**config.mk**
```make
export PLATFORM = asap7
export DESIGN_NAME = mips_bus_lsu_arbiter
export DESIGN_NICKNAME = d
export VERILOG_FILES = /design/src/rtl/mips_bus_lsu_arbiter.sv
export SDC_FILE = /design/constraint.sdc
export NUM_CORES = 1
export LEC_CHECK = 0
export BUFFER_PORTS_ARGS = -buffer_cell BUFx2_ASAP7_75t_R
export CAP_MARGIN = 20
export CORE_MARGIN = 1.2
export CORE_UTILIZATION = 40
export CORNER = WC
export CTS_BUF_LIST = BUFx4_ASAP7_75t_R BUFx8_ASAP7_75t_R BUFx16f_ASAP7_75t_R
export DETAILED_ROUTE_END_ITERATION = 12
export PLACE_DENSITY_LB_ADDON = 0.05
export SLEW_MARGIN = 15
export SYNTH_ARGS = -nofsm -noshare
export SYNTH_HDL_FRONTEND = slang
export SYNTH_SLANG_ARGS = --single-unit
```
**constraint.sdc**
```tcl
# times in ps, capacitances in fF
create_clock -name clk -period 500 [get_ports clk]
set_input_delay 100 -clock clk [delete_from_list [all_inputs] [get_ports clk]]
set_output_delay 100 -clock clk [all_outputs]
set_load 1 [all_outputs]
```
**src/rtl/mips_bus_lsu_arbiter.sv**
```systemverilog
// mips_bus_lsu_arbiter
// Avalon-MM master shared by the instruction-fetch port and the load/store
// port. One access at a time: IDLE picks a winner, BUS runs the Avalon
// cycle, RESP returns a one-cycle ready pulse to the owner. Byte lanes,
// write-data replication, load extraction, misalignment and an optional
// waitrequest timeout are handled here so the core sees word-agnostic ports.

module mips_bus_lsu_arbiter #(
  parameter int ADDR_W        = 32,
  parameter int DATA_PRIORITY = 1,
  parameter int TIMEOUT       = 0
) (
  input  logic              clk,
  input  logic              reset,
  input  logic              fetch_req,
  input  logic [ADDR_W-1:0] fetch_addr,
  output logic              fetch_ready,
  output logic [31:0]       fetch_rdata,
  output logic              fetch_err,
  input  logic              data_req,
  input  logic              data_we,
  input  logic [1:0]        data_size,
  input  logic              data_signed,
  input  logic [ADDR_W-1:0] data_addr,
  input  logic [31:0]       data_wdata,
  output logic              data_ready,
  output logic [31:0]       data_rdata,
  output logic              data_err,
  output logic [ADDR_W-1:0] address,
  output logic              read,
  output logic              write,
  input  logic              waitrequest,
  output logic [31:0]       writedata,
  output logic [3:0]        byteenable,
  input  logic [31:0]       readdata
);

  localparam int CNT_W = (TIMEOUT > 1) ? $clog2(TIMEOUT + 1) : 1;
  // Counter value seen on the edge of the last permitted stall cycle.
  localparam logic [CNT_W-1:0] CNT_LAST = CNT_W'((TIMEOUT > 0) ? TIMEOUT - 1 : 0);
  localparam logic TIMEOUT_EN = (TIMEOUT > 0);
  localparam logic DATA_FIRST = (DATA_PRIORITY != 0);

  typedef enum logic [1:0] {
    ST_IDLE = 2'd0,
    ST_BUS  = 2'd1,
    ST_RESP = 2'd2
  } state_t;

  // Size 11 and any access not on its natural boundary is rejected.
  function automatic logic misaligned(input logic [1:0] size, input logic [1:0] lane);
    logic bad;
    case (size)
      2'b00:   bad = 1'b0;
      2'b01:   bad = lane[0];
      2'b10:   bad = (lane != 2'b00);
      default: bad = 1'b1;
    endcase
    return bad;
  endfunction

  function automatic logic [3:0] lane_enables(input logic [1:0] size, input logic [1:0] lane);
    logic [3:0] be;
    case (size)
      2'b00:   be = 4'b0001 << lane;
      2'b01:   be = lane[1] ? 4'b1100 : 4'b0011;
      default: be = 4'b1111;
    endcase
    return be;
  endfunction

  // Store data is right-justified by the core; copy it onto every lane so
  // byteenable alone selects what the slave writes.
  function automatic logic [31:0] lane_replicate(input logic [1:0] size, input logic [31:0] wd);
    logic [31:0] rep;
    case (size)
      2'b00:   rep = {4{wd[7:0]}};
      2'b01:   rep = {2{wd[15:0]}};
      default: rep = wd;
    endcase
    return rep;
  endfunction

  // Little-endian lane extraction with optional sign extension.
  function automatic logic [31:0] load_extract(input logic [31:0] rd, input logic [1:0] size,
                                               input logic [1:0] lane, input logic sgn);
    logic [31:0] sh;
    logic [31:0] res;
    sh = rd >> {lane, 3'b000};
    case (size)
      2'b00:   res = {{24{sgn & sh[7]}}, sh[7:0]};
      2'b01:   res = {{16{sgn & sh[15]}}, sh[15:0]};
      default: res = rd;
    endcase
    return res;
  endfunction

  state_t            state_r, state_s;
  logic              owner_r, owner_s;     // 1 = data port owns the bus
  logic [1:0]        size_r, size_s;
  logic              signed_r, signed_s;
  logic [1:0]        lane_r, lane_s;
  logic [CNT_W-1:0]  cnt_r, cnt_s;
  logic [ADDR_W-1:0] address_s;
  logic              read_s, write_s;
  logic [31:0]       writedata_s;
  logic [3:0]        byteenable_s;
  logic              fetch_ready_s, fetch_err_s, data_ready_s, data_err_s;
  logic [31:0]       fetch_rdata_s, data_rdata_s;

  // State register and every output register; reset leaves the bus quiet.
  always_ff @(posedge clk or negedge reset) begin
    if (!reset) begin
      state_r     <= ST_IDLE;
      owner_r     <= 1'b0;
      size_r      <= 2'b00;
      signed_r    <= 1'b0;
      lane_r      <= 2'b00;
      cnt_r       <= {CNT_W{1'b0}};
      address     <= {ADDR_W{1'b0}};
      read        <= 1'b0;
      write       <= 1'b0;
      writedata   <= 32'h0000_0000;
      byteenable  <= 4'b0000;
      fetch_ready <= 1'b0;
      fetch_err   <= 1'b0;
      fetch_rdata <= 32'h0000_0000;
      data_ready  <= 1'b0;
      data_err    <= 1'b0;
      data_rdata  <= 32'h0000_0000;
    end else begin
      state_r     <= state_s;
      owner_r     <= owner_s;
      size_r      <= size_s;
      signed_r    <= signed_s;
      lane_r      <= lane_s;
      cnt_r       <= cnt_s;
      address     <= address_s;
      read        <= read_s;
      write       <= write_s;
      writedata   <= writedata_s;
      byteenable  <= byteenable_s;
      fetch_ready <= fetch_ready_s;
      fetch_err   <= fetch_err_s;
      fetch_rdata <= fetch_rdata_s;
      data_ready  <= data_ready_s;
      data_err    <= data_err_s;
      data_rdata  <= data_rdata_s;
    end
  end

  // Next state and next register values; responses default to idle zeros.
  always_comb begin
    state_s       = state_r;
    owner_s       = owner_r;
    size_s        = size_r;
    signed_s      = signed_r;
    lane_s        = lane_r;
    cnt_s         = cnt_r;
    address_s     = address;
    read_s        = read;
    write_s       = write;
    writedata_s   = writedata;
    byteenable_s  = byteenable;
    fetch_ready_s = 1'b0;
    fetch_err_s   = 1'b0;
    fetch_rdata_s = 32'h0000_0000;
    data_ready_s  = 1'b0;
    data_err_s    = 1'b0;
    data_rdata_s  = 32'h0000_0000;
    case (state_r)
      ST_IDLE: begin
        if (data_req && (!fetch_req || DATA_FIRST)) begin
          owner_s  = 1'b1;
          size_s   = data_size;
          signed_s = data_signed;
          lane_s   = data_addr[1:0];
          if (misaligned(data_size, data_addr[1:0])) begin
            data_ready_s = 1'b1;
            data_err_s   = 1'b1;
            state_s      = ST_RESP;
          end else begin
            address_s    = {data_addr[ADDR_W-1:2], 2'b00};
            read_s       = ~data_we;
            write_s      = data_we;
            byteenable_s = lane_enables(data_size, data_addr[1:0]);
            writedata_s  = lane_replicate(data_size, data_wdata);
            cnt_s        = {CNT_W{1'b0}};
            state_s      = ST_BUS;
          end
        end else if (fetch_req) begin
          owner_s = 1'b0;
          if (fetch_addr[1:0] != 2'b00) begin
            fetch_ready_s = 1'b1;
            fetch_err_s   = 1'b1;
            state_s       = ST_RESP;
          end else begin
            address_s    = {fetch_addr[ADDR_W-1:2], 2'b00};
            read_s       = 1'b1;
            write_s      = 1'b0;
            byteenable_s = 4'b1111;
            cnt_s        = {CNT_W{1'b0}};
            state_s      = ST_BUS;
          end
        end else begin
          state_s = ST_IDLE;
        end
      end
      ST_BUS: begin
        if (!waitrequest) begin
          read_s  = 1'b0;
          write_s = 1'b0;
          state_s = ST_RESP;
          if (owner_r) begin
            data_ready_s = 1'b1;
            data_rdata_s = write ? 32'h0000_0000 : load_extract(readdata, size_r, lane_r, signed_r);
          end else begin
            fetch_ready_s = 1'b1;
            fetch_rdata_s = readdata;
          end
        end else if (TIMEOUT_EN && (cnt_r == CNT_LAST)) begin
          // Slave stalled too long: abandon the cycle and report an error.
          read_s  = 1'b0;
          write_s = 1'b0;
          state_s = ST_RESP;
          if (owner_r) begin
            data_ready_s = 1'b1;
            data_err_s   = 1'b1;
          end else begin
            fetch_ready_s = 1'b1;
            fetch_err_s   = 1'b1;
          end
        end else begin
          cnt_s = cnt_r + CNT_W'(1);
        end
      end
      ST_RESP: begin
        state_s = ST_IDLE;
      end
      default: begin
        state_s = ST_IDLE;
        read_s  = 1'b0;
        write_s = 1'b0;
      end
    endcase
  end

endmodule
```
* Word-level counts from Yosys, hierarchy flattened
Cells that the tools add are included.
** Operators by class
- Equality and inequality tests :: 11
- Reduce and logical (&&, ||, !) cells :: 11
- Shift-type cells :: 2
- Multiplexer cells :: 54
- Bitwise logic cells :: 5
** Operator list (number)
- $mux W32 :: 11
- $pmux W32 S2 :: 2
- $shr A32 B5 Y16 :: 1
- $mux W1 :: 24
- $mux W4 :: 5
- $mux W2 :: 5
- $ne A3 B3 Y1 const B :: 3
- $pmux W1 S3 :: 3
- $pmux W4 S2 :: 1
- $eq A2 B1 Y1 const B :: 3
- $logic_not A2 Y1 :: 3
- $ne A2 B2 Y1 const B :: 3
- $reduce_bool A2 Y1 :: 3
- $reduce_and A5 Y1 :: 1
- $eq A2 B2 Y1 const B :: 2
- $pmux W1 S2 :: 2
- $pmux W2 S2 :: 1
- $reduce_and A2 Y1 :: 2
- $reduce_and A4 Y1 :: 1
- $shl A1 B2 Y4 const A :: 1
- $not A1 Y1 :: 3
- $reduce_and A3 Y1 :: 1
- $and A1 B1 Y1 :: 2
** Word-level totals
- Logic and storage cells :: 99
- Bits in registers :: 146
- Output and inout port bits :: 138

* Longest topological paths before layout
Gate-level depths: netlist (run 1).
- Depth in word-level cells :: 7
- Depth in mapped cells :: 9
- Depth with buffers taken out :: 5

* Least setup slack after synthesis (run 1)
Ideal clock, no wire load.
- Path type :: register to register
- From :: register state_r[0]
- To :: register data_rdata[21]
- Arrival time :: 388.7 ps
- Stages on the path, launching flop included :: 7
- Slack :: 77.3 ps
- Setup time :: 34.0 ps
- Cell sequence :: DFFASRHQNx1 -> INVx2 -> AND3x2 -> AND3x4 -> AND2x2 -> BUFx2 -> AO21x2
** On the way
- Word-level cells in the longest chain between the ends :: 2
** RTL lines
- start: declaration :: RTL line 98 : state_t state_r, state_s;
- start signal: assignment :: RTL line 132 : state_r <= state_s;
- $eq A2 B1 Y1
- $mux W32 :: RTL line 171 : case (state_r)
- net data_rdata_s[21] :: RTL line 109 : logic [31:0] fetch_rdata_s, data_rdata_s;
- end signal: assignment :: RTL line 148 : data_rdata <= data_rdata_s;
- end: declaration :: RTL line 27 : output logic [31:0] data_rdata,
The timed path passes the listed nets, and every way through them passes these cells.
A chain may end at the register's enable or synchronous reset.

* Worst setup path after layout (run 1)
- From :: register state_r[0]
- To :: register writedata[15]
** On the way
- Word-level cells in the longest chain between the ends :: 2
** RTL lines
- $logic_not A2 Y1 :: RTL line 171
- $reduce_and A3 Y1 (no line)
- end signal: assignment :: RTL line 141 : writedata <= writedata_s;
- end: declaration :: RTL line 33 : output logic [31:0] writedata,
No other way between the ends.

==> impl_metrics.env, run 1 <==
export IMPL_slowest_delay_ps=128
export IMPL_worstSkewPairLatency_ps=158
export IMPL_async_flop_share_pct=100
export IMPL_cts_root_buf="BUFx4"
export IMPL_drt_m2_wl_um=1030
export IMPL_period_share_pct=97.6
export IMPL_multiInputGateArea_um2=41.7
export IMPL_hold_slack_ps=5.68
export IMPL_grt_overflow_total=0
export IMPL_setup_violations=0
export IMPL_postCtsSetupRepairBufs=0
export IMPL_drtPass1Iterations=4
export IMPL_finClkSkew_ps=10.7
export IMPL_drtIter0Drc=207
export IMPL_hold_buffers=83
export IMPL_die_w_um=18.8
export IMPL_place_hpwl_um=2050
export IMPL_avgSynthCellArea_um2=0.135
export IMPL_rr_startpoint="state_r[0]"
export IMPL_wire_per_inst_um=1.96
export IMPL_criticalPathCategory="reg -> reg"
export IMPL_r2r_setup_slack_ps=12
export IMPL_rows=60
export IMPL_end_kind="register"
export IMPL_setup_slack_ps=11.9
export IMPL_p_seq_share_pct=32.3
export IMPL_crit_chain="AND2x2 > NAND2x2 > OR2x2 > AO21x1 > OA21x2"
export IMPL_powerDensity_mw_per_mm2=7720
export IMPL_r2r_cells=5
export IMPL_worst_slew_pin_slew_ps=228
export IMPL_grt_max_degree=64
export IMPL_gp_routability_congestion=0.550
export IMPL_max_freq_ghz=2.05
export IMPL_finalHoldViolCount=0
export IMPL_status="completed"
export IMPL_m4WireLength_um=270
export IMPL_io_pins=275
export IMPL_clk_pin_slew_ps=22
export IMPL_cts_tree="done"
export IMPL_cp_max_fo=31
export IMPL_p_sw_share_pct=33.2
export IMPL_finalNetCount=1429
export IMPL_critPathArrivalTime_ps=611
export IMPL_m3_length_um=1320
export IMPL_synth_distinct_cells=31
export IMPL_net_switching_power_mw=0.384
export IMPL_grt_pass1_wl_um=4360
export IMPL_syn_area_um2=108
export IMPL_cts_sinks=144
export IMPL_synth_seq_cells=144
export IMPL_hold_path_end="writedata[1]"
export IMPL_min_period_ps=488
export IMPL_crit_required_ps=623
export IMPL_synth_ff_type="DFFASRHQNx1"
export IMPL_diodes=0
export IMPL_first_global_vias=8331
export IMPL_slew_viol_final=0
export IMPL_clockBufferDepth=2
export IMPL_cap_violations=0
export IMPL_combPwrFrac_pct=38.4
export IMPL_place_ws_ps=23.8
export IMPL_start_util_pct=40.8
export IMPL_syn_to_final_growth_pct=38.4
export IMPL_postSynthCellCount=801
export IMPL_wl_um=2790
export IMPL_rsz0062_at_grt="false"
export IMPL_die_area_um2=355
export IMPL_drive_gt1_share_pct=50.0
export IMPL_htree_num_levels=4
export IMPL_cpMaxStageDelayCell="DFFASRHQNx1"
export IMPL_tns_ps=0
export IMPL_coreArea_um2=265
export IMPL_timing_slew_headroom_pct=28.7
export IMPL_fillers=1570
export IMPL_numPortBuffers=272
export IMPL_leakage_nw=1580
export IMPL_worst_hold_startpoint="data_wdata[1]"
export IMPL_numCtsBuffers=17
export IMPL_ir_drop_v=0.00399
export IMPL_p_int_mw=0.771
export IMPL_grtUsageTotal_pct=9.42
export IMPL_critPathLaunchType="register"
export IMPL_yosysWarnings=1
export IMPL_r2r_end="writedata[15]"
export IMPL_power_frac_clock_pct=29.3
export IMPL_hold_depth=3
export IMPL_hold_class="in -> reg"
export IMPL_viasPerCell=6.19
export IMPL_route_antenna_remaining_nets=0
export IMPL_die_h_um=18.8
export IMPL_seq_area_frac_synth_pct=50.4
export IMPL_drc_errors=0
export IMPL_seq_area_um2=54.6
export IMPL_vias=8822
[routing by layer]
metal / vias up / GRT usage, % / part of all wire (%)
M7: - / 0 / 0
M3: 566 / 18.3 / 47
M1: 3377 / - / -
M4: 169 / 3.51 / 9.7
M5: 2 / 4.05 / 6.2
M6: 0 / 0 / 0
M2: 4708 / 20.6 / 37
[how the worst max path moves through the flow]
stage | start | to | slack, ps | cells past startpoint
CTS | state_r[0] | writedata[15] | 18 | 5
floorplan | state_r[0] | data_rdata[21] | 77 | 6
global route | state_r[0] | writedata[14] | 5 | 5
detailed placement | state_r[0] | writedata[15] | 24 | 5
finish | state_r[0] | writedata[15] | 12 | 5
global placement | state_r[0] | writedata[14] | 31 | 5
[sequential cells by signal, indices dropped and copies added (netlist names), 2 cells and up]
register / cells
byteenable: 4
lane_r: 2
data_rdata: 32
fetch_rdata: 32
writedata: 32
size_r: 2
address: 30
state_r: 2
[critical path: cells and delay by family (launching register included)]
kind               cells  cell delay (ps)
AOI/OAI and AO/OA      2               87
DFF                    1              128
and+or+nand+nor        3              221
[cells in the mapped netlist (2+ instances only)]
master	n	area share, %
NAND2x1	36	2.9
BUFx3	3	0.24
AND3x1	37	3.0
OR4x1	5	0.47
OA211x2	41	4.4
NOR2x1	3	0.24
OR2x2	42	3.4
BUFx12f	2	0.48
INVx1	169	6.8
AOI21x1	16	1.7
AO21x2	10	0.94
AO32x1	3	0.32
BUFx6f	2	0.27
BUFx2	44	3.0
OR3x1	12	0.97
AND2x2	67	5.4
AO221x1	7	0.94
DFFASRHQNx1	144	50
INVx2	2	0.11
AO21x1	74	6.0
OA21x2	72	6.8
[stage by stage]
stage	cell area (um^2)	power, mW	utilization (%)	std cells
after floorplan	115	0.685	-	945
final	150	1.16	56.5	1425
after CTS	149	1.17	56.4	1420
after detailed placement	135	0.818	51.1	1305
after global routing	150	1.20	56.5	1425
after global placement	135	0.815	51.1	1305
[power by group through the flow]
stage	logic, mW	registers, mW	clock network, mW
final	0.444	0.374	0.338
after detailed placement	0.439	0.379	0
after floorplan	0.315	0.371	0
after CTS	0.450	0.374	0.341
after global placement	0.437	0.378	0
after global routing	0.473	0.379	0.352
[layout make-up]
type	count	share of cell area, %
Sequential cell	144	36.4
Multi-Input combinational cell	432	27.8
Timing Repair Buffer	379	18.8
Inverter	172	5.07
Tie cell	146	4.26
Clock buffer	18	3.61
Tap cell	120	2.34
Clock inverter	14	1.68
[cell usage in the layout, fill, tap and decap left out, types with 3 or more instances in the layout]
cell          netlist  routed
AND2x2             67      67
OR4x1               5       5
INVx2               2       5
OR3x1              12      12
AO32x1              3       3
AND3x1             37      37
DFFASRHQNx1       144     144
OA211x2            41      41
AOI21x1            16      16
OR2x2              42      42
BUFx6f              2       3
OA21x2             72      72
TIEHIx1             1     144
NAND2x1            36      36
CKINVDCx5p33        0       4
BUFx3               3       4
BUFx2              44     369
NOR2x1              3       3
AO21x2             10      10
INVx1             169     168
AO21x1             74      74
BUFx16f             0      16
AO221x1             7       7
INVx6               0       3
[kinds of logic after synthesis]
logic type	synth area share [%]
buffers and inverters	11.0
AND/OR/NAND/NOR	16.8
flip-flops	50.4
other	0.0808
AO/OA/AOI/OAI	21.7
Note: power is estimated with default switching activity, not from simulation.
==> run 2: changes to the inputs <==
- SETUP_SLACK_MARGIN: default -> 40.0
==> impl_metrics.env, run 2 (synthesis gave the netlist of run 1 again) <==
export IMPL_status="completed"
export IMPL_critPathArrivalTime_ps=556
export IMPL_cpMaxStageDelayCell="DFFASRHQNx1"
export IMPL_cap_violations=0
export IMPL_drive_gt1_share_pct=50.1
export IMPL_ir_drop_v=0.00401
export IMPL_leakage_nw=1590
export IMPL_period_share_pct=87.6
export IMPL_setup_violations=0
export IMPL_numPortBuffers=272
export IMPL_grtUsageTotal_pct=9.42
export IMPL_cts_tree="done"
export IMPL_die_h_um=18.8
export IMPL_timing_slew_headroom_pct=35.4
export IMPL_io_pins=275
export IMPL_cts_sinks=144
export IMPL_vias=8819
export IMPL_wl_um=2800
export IMPL_start_util_pct=40.8
export IMPL_viasPerCell=6.18
export IMPL_rsz0062_at_grt="false"
export IMPL_multiInputGateArea_um2=41.7
export IMPL_final_common_cell="BUFx2"
export IMPL_path_buf_inv=1
export IMPL_cp_max_fo=32
export IMPL_grt_pass1_wl_um=4360
export IMPL_coreArea_um2=265
export IMPL_finClkSkew_ps=9.85
export IMPL_critPathLaunchType="register"
export IMPL_worst_slew_pin_slew_ps=207
export IMPL_finalNetCount=1432
export IMPL_grt_max_degree=64
export IMPL_gp_routability_congestion=0.550
export IMPL_path_delay_family="simple AND/OR/NAND/NOR gates"
export IMPL_drc_errors=0
export IMPL_cts_root_buf="BUFx4"
export IMPL_drtIter0Drc=245
export IMPL_rows=60
export IMPL_crit_chain="AND2x2 > NAND2x2 > NOR2x1 > BUFx3 > OA211x2 > AOI21x1"
export IMPL_tns_ps=0
export IMPL_route_antenna_remaining_nets=0
export IMPL_die_w_um=18.8
export IMPL_crit_required_ps=618
export IMPL_numCtsBuffers=17
export IMPL_diodes=0
export IMPL_place_hpwl_um=2050
export IMPL_clockBufferDepth=2
export IMPL_powerDensity_mw_per_mm2=7730
export IMPL_max_freq_ghz=2.28
export IMPL_end_kind="register"
export IMPL_slowest_delay_ps=114
export IMPL_first_global_vias=8330
export IMPL_r2r_setup_slack_ps=62
export IMPL_final_cell_mix="BUFx2, INVx1, DFFASRHQNx1, TIEHIx1, AO21x1"
export IMPL_die_area_um2=355
export IMPL_wire_per_inst_um=1.96
export IMPL_worstSkewPairLatency_ps=157
export IMPL_drtPass1Iterations=4
export IMPL_htree_num_levels=4
export IMPL_criticalPathCategory="reg -> reg"
export IMPL_seq_area_um2=54.6
export IMPL_finalHoldViolCount=0
export IMPL_syn_to_final_growth_pct=38.7
export IMPL_hold_class="in -> reg"
export IMPL_fillers=1569
export IMPL_grt_overflow_total=0
export IMPL_top_regs="data_rdata: 32 flops, fetch_rdata: 32 flops, writedata: 32 flops"
export IMPL_min_period_ps=438
export IMPL_slew_viol_final=0
export IMPL_hold_slack_ps=5.93
export IMPL_clk_pin_slew_ps=23
run 2: cell types whose count changed in the layout (fill, tap and decap cells not counted), sizes merged:
cell  delta
BUF      +3
run 2: routing by layer:
| metal | up-vias | track usage (%) | wire (um) |
|---|---|---|---|
| M7 | - | 0 | 0 |
| M6 | 0 | 0 | 0 |
| M5 | 2 | 4.05 | 174 |
| M2 | 4705 | 20.6 | 1030 |
| M1 | 3383 | - | - |
| M4 | 167 | 3.51 | 268 |
| M3 | 562 | 18.3 | 1320 |
run 2: stage by stage:
step           worst slack, ps  util (%)  cell area (um^2)  cells  total power [mW]
2_1_floorplan             77.3         -               115    945             0.685
3_3_place_gp              31.4      51.1               135   1305             0.815
3_5_place_dp              23.8      51.1               135   1305             0.818
4_1_cts                   44.8      56.5               150   1422              1.17
5_1_grt                   50.5      56.6               150   1428              1.21
6_report                  62.0      56.6               150   1428              1.16
run 2: tightest hold or removal path, cell delays in order:
cell and delay (ps):
BUFx2 23, BUFx2 36, AND3x1 28
run 2: power breakdown:
part / internal (mW) / leakage (nW) / switching (mW)
combinational: 0.235 / 1120 / 0.215
clock: 0.203 / 143 / 0.135
sequential: 0.336 / 321 / 0.0344
total: 0.774 / 1590 / 0.385
run 2: cell type report:
cell class,instances,share of cell area (%)
Clock inverter,14,1.68
Tie cell,146,4.25
Multi-Input combinational cell,432,27.8
Sequential cell,144,36.4
Tap cell,120,2.33
Clock buffer,18,3.60
Inverter,172,5.06
Timing Repair Buffer,382,18.9
run 2: final timing paths:
check                                   start  depth (start not counted)              end
worst max-delay path               state_r[0]                          6    writedata[25]
worst min-delay path             readdata[23]                          3  fetch_rdata[23]
worst max register to register     state_r[0]                          6    writedata[25]
worst min register to register  writedata[22]                          1    writedata[22]
max in group asynchronous               reset                          4    data_rdata[8]
min in group asynchronous               reset                          4    writedata[27]
run 2: what timing repair did:
item | 4_1_cts | 5_1_grt
hold buffers | 83 | 5
setup buffers | 2 | 1
setup endpoints to repair | 9 | 24
hold endpoints to repair | 134 | 5
==> run 3: changes to the inputs <==
- PLACE_DENSITY: default -> 0.66
- PLACE_DENSITY_LB_ADDON: 0.05 -> default
==> impl_metrics.env, run 3 (synthesis gave the netlist of run 1 again) <==
export IMPL_cpMaxStageDelayCell="DFFASRHQNx1"
export IMPL_period_share_pct=88.1
export IMPL_vias=8807
export IMPL_setup_slack_ps=59.5
export IMPL_cts_root_buf="BUFx4"
export IMPL_io_pins=275
export IMPL_drive_gt1_share_pct=49.8
export IMPL_syn_to_final_growth_pct=37.0
export IMPL_top_regs="data_rdata: 32 flops, fetch_rdata: 32 flops, writedata: 32 flops"
export IMPL_final_cell_mix="BUFx2, INVx1, DFFASRHQNx1, TIEHIx1, AO21x1"
export IMPL_route_antenna_remaining_nets=0
export IMPL_min_period_ps=441
export IMPL_setup_violations=0
export IMPL_wl_um=2790
export IMPL_m3_length_um=1280
export IMPL_crit_required_ps=619
export IMPL_hold_class="in -> reg"
export IMPL_ir_drop_v=0.00333
export IMPL_cts_tree="done"
export IMPL_place_hpwl_um=2090
export IMPL_place_ws_ps=32.6
export IMPL_clockBufferDepth=2
export IMPL_viasPerCell=6.20
export IMPL_grt_overflow_total=0
export IMPL_drtIter0Drc=223
export IMPL_criticalPathCategory="reg -> reg"
export IMPL_gp_routability_congestion=0.554
export IMPL_leakage_nw=1570
export IMPL_powerDensity_mw_per_mm2=7740
export IMPL_wire_per_inst_um=1.96
export IMPL_die_h_um=18.8
export IMPL_max_freq_ghz=2.27
export IMPL_instances_no_fill=1421
export IMPL_m4WireLength_um=349
export IMPL_drt_m2_wl_um=1030
export IMPL_end_kind="register"
export IMPL_numPortBuffers=272
export IMPL_finClkSkew_ps=10.4
export IMPL_timing_slew_headroom_pct=36.1
export IMPL_hold_slack_ps=4.13
export IMPL_slew_viol_final=0
export IMPL_die_w_um=18.8
export IMPL_slowest_delay_ps=112
export IMPL_die_area_um2=355
export IMPL_critPathArrivalTime_ps=560
export IMPL_first_global_vias=8348
export IMPL_clk_pin_slew_ps=22
export IMPL_cp_max_fo=32
export IMPL_grt_max_degree=63
export IMPL_cts_sinks=144
export IMPL_htree_num_levels=4
export IMPL_dp_cells=1304
export IMPL_finalNetCount=1426
export IMPL_critPathLaunchType="register"
export IMPL_grtUsageTotal_pct=9.40
export IMPL_diodes=0
export IMPL_rows=60
export IMPL_fillers=1573
export IMPL_numCtsBuffers=17
export IMPL_worst_slew_pin_slew_ps=205
export IMPL_tns_ps=0
export IMPL_power_mw=1.15
export IMPL_worstSkewPairLatency_ps=156
export IMPL_drc_errors=0
export IMPL_rsz0062_at_grt="false"
export IMPL_crit_chain="AND2x2 > NAND2x2 > NOR2x1 > BUFx3 > OA211x2 > AOI21x1"
export IMPL_path_delay_family="simple AND/OR/NAND/NOR gates"
export IMPL_coreArea_um2=265
export IMPL_final_common_cell="BUFx2"
export IMPL_drtPass1Iterations=4
export IMPL_status="completed"
export IMPL_path_buf_inv=1
export IMPL_cap_violations=0
export IMPL_finalHoldViolCount=0
export IMPL_start_util_pct=40.8
export IMPL_grt_pass1_wl_um=4360
## run 3: worst paths after layout
check | startpoint | endpoint | slack (ps) | cells after the start
worst max-delay path | state_r[0] | writedata[26] | 59 | 6
worst min-delay path | data_wdata[17] | writedata[17] | 4 | 4
worst max register to register | state_r[0] | writedata[26] | 59 | 6
worst min register to register | writedata[22] | writedata[22] | 83 | 1
max in group asynchronous | reset | fetch_rdata[27] | 394 | 4
min in group asynchronous | reset | writedata[30] | 18 | 4
## run 3: final cells by class
class | count | area [um^2] | share of cell area [%]
clock inverters | 11 | 1.02 | 0.688
clock buffers | 20 | 5.69 | 3.83
repair buffers | 376 | 27.8 | 18.8
inverters | 172 | 7.60 | 5.12
multi-input cells | 432 | 41.7 | 28.1
flip-flops and latches | 144 | 54.6 | 36.8
tie cells | 146 | 6.39 | 4.31
well taps | 120 | 3.50 | 2.36
## run 3: timing repair
item	in CTS	in global routing
endpoints found under the setup margin	12	0
hold buffers	81	3
hold endpoints to repair	120	3
setup buffers	2	0
## run 3: worst reg2reg max path: stages (launching register included)
cell and delay, ps:
DFFASRHQNx1 112, AND2x2 56, NAND2x2 40, NOR2x1 26, BUFx3 62, OA211x2 88, AOI21x1 21
## run 3: per-stage QoR
step                area (um^2)  util [%]
floorplan                   115         -
global placement            135      51.0
detailed placement          135      51.0
CTS                         148      55.9
global route                148      56.0
finish                      148      56.0
## run 3: routing by layer
layer  part of all wire, %  vias up  global-route usage (%)
M1                       -     3370                       -
M2                      37     4669                    21.0
M3                      46      619                    17.8
M4                      13      149                    4.41
M5                     4.9        0                    3.14
M6                       0        0                       0
M7                       0        -                       0
## run 3: where the power goes
group / total (mW) / leakage, nW / internal (mW) / switching [mW]
clock: 0.330 / 140 / 0.206 / 0.124
combinational: 0.445 / 1110 / 0.233 / 0.212
sequential: 0.373 / 321 / 0.336 / 0.0372
total: 1.15 / 1570 / 0.774 / 0.372
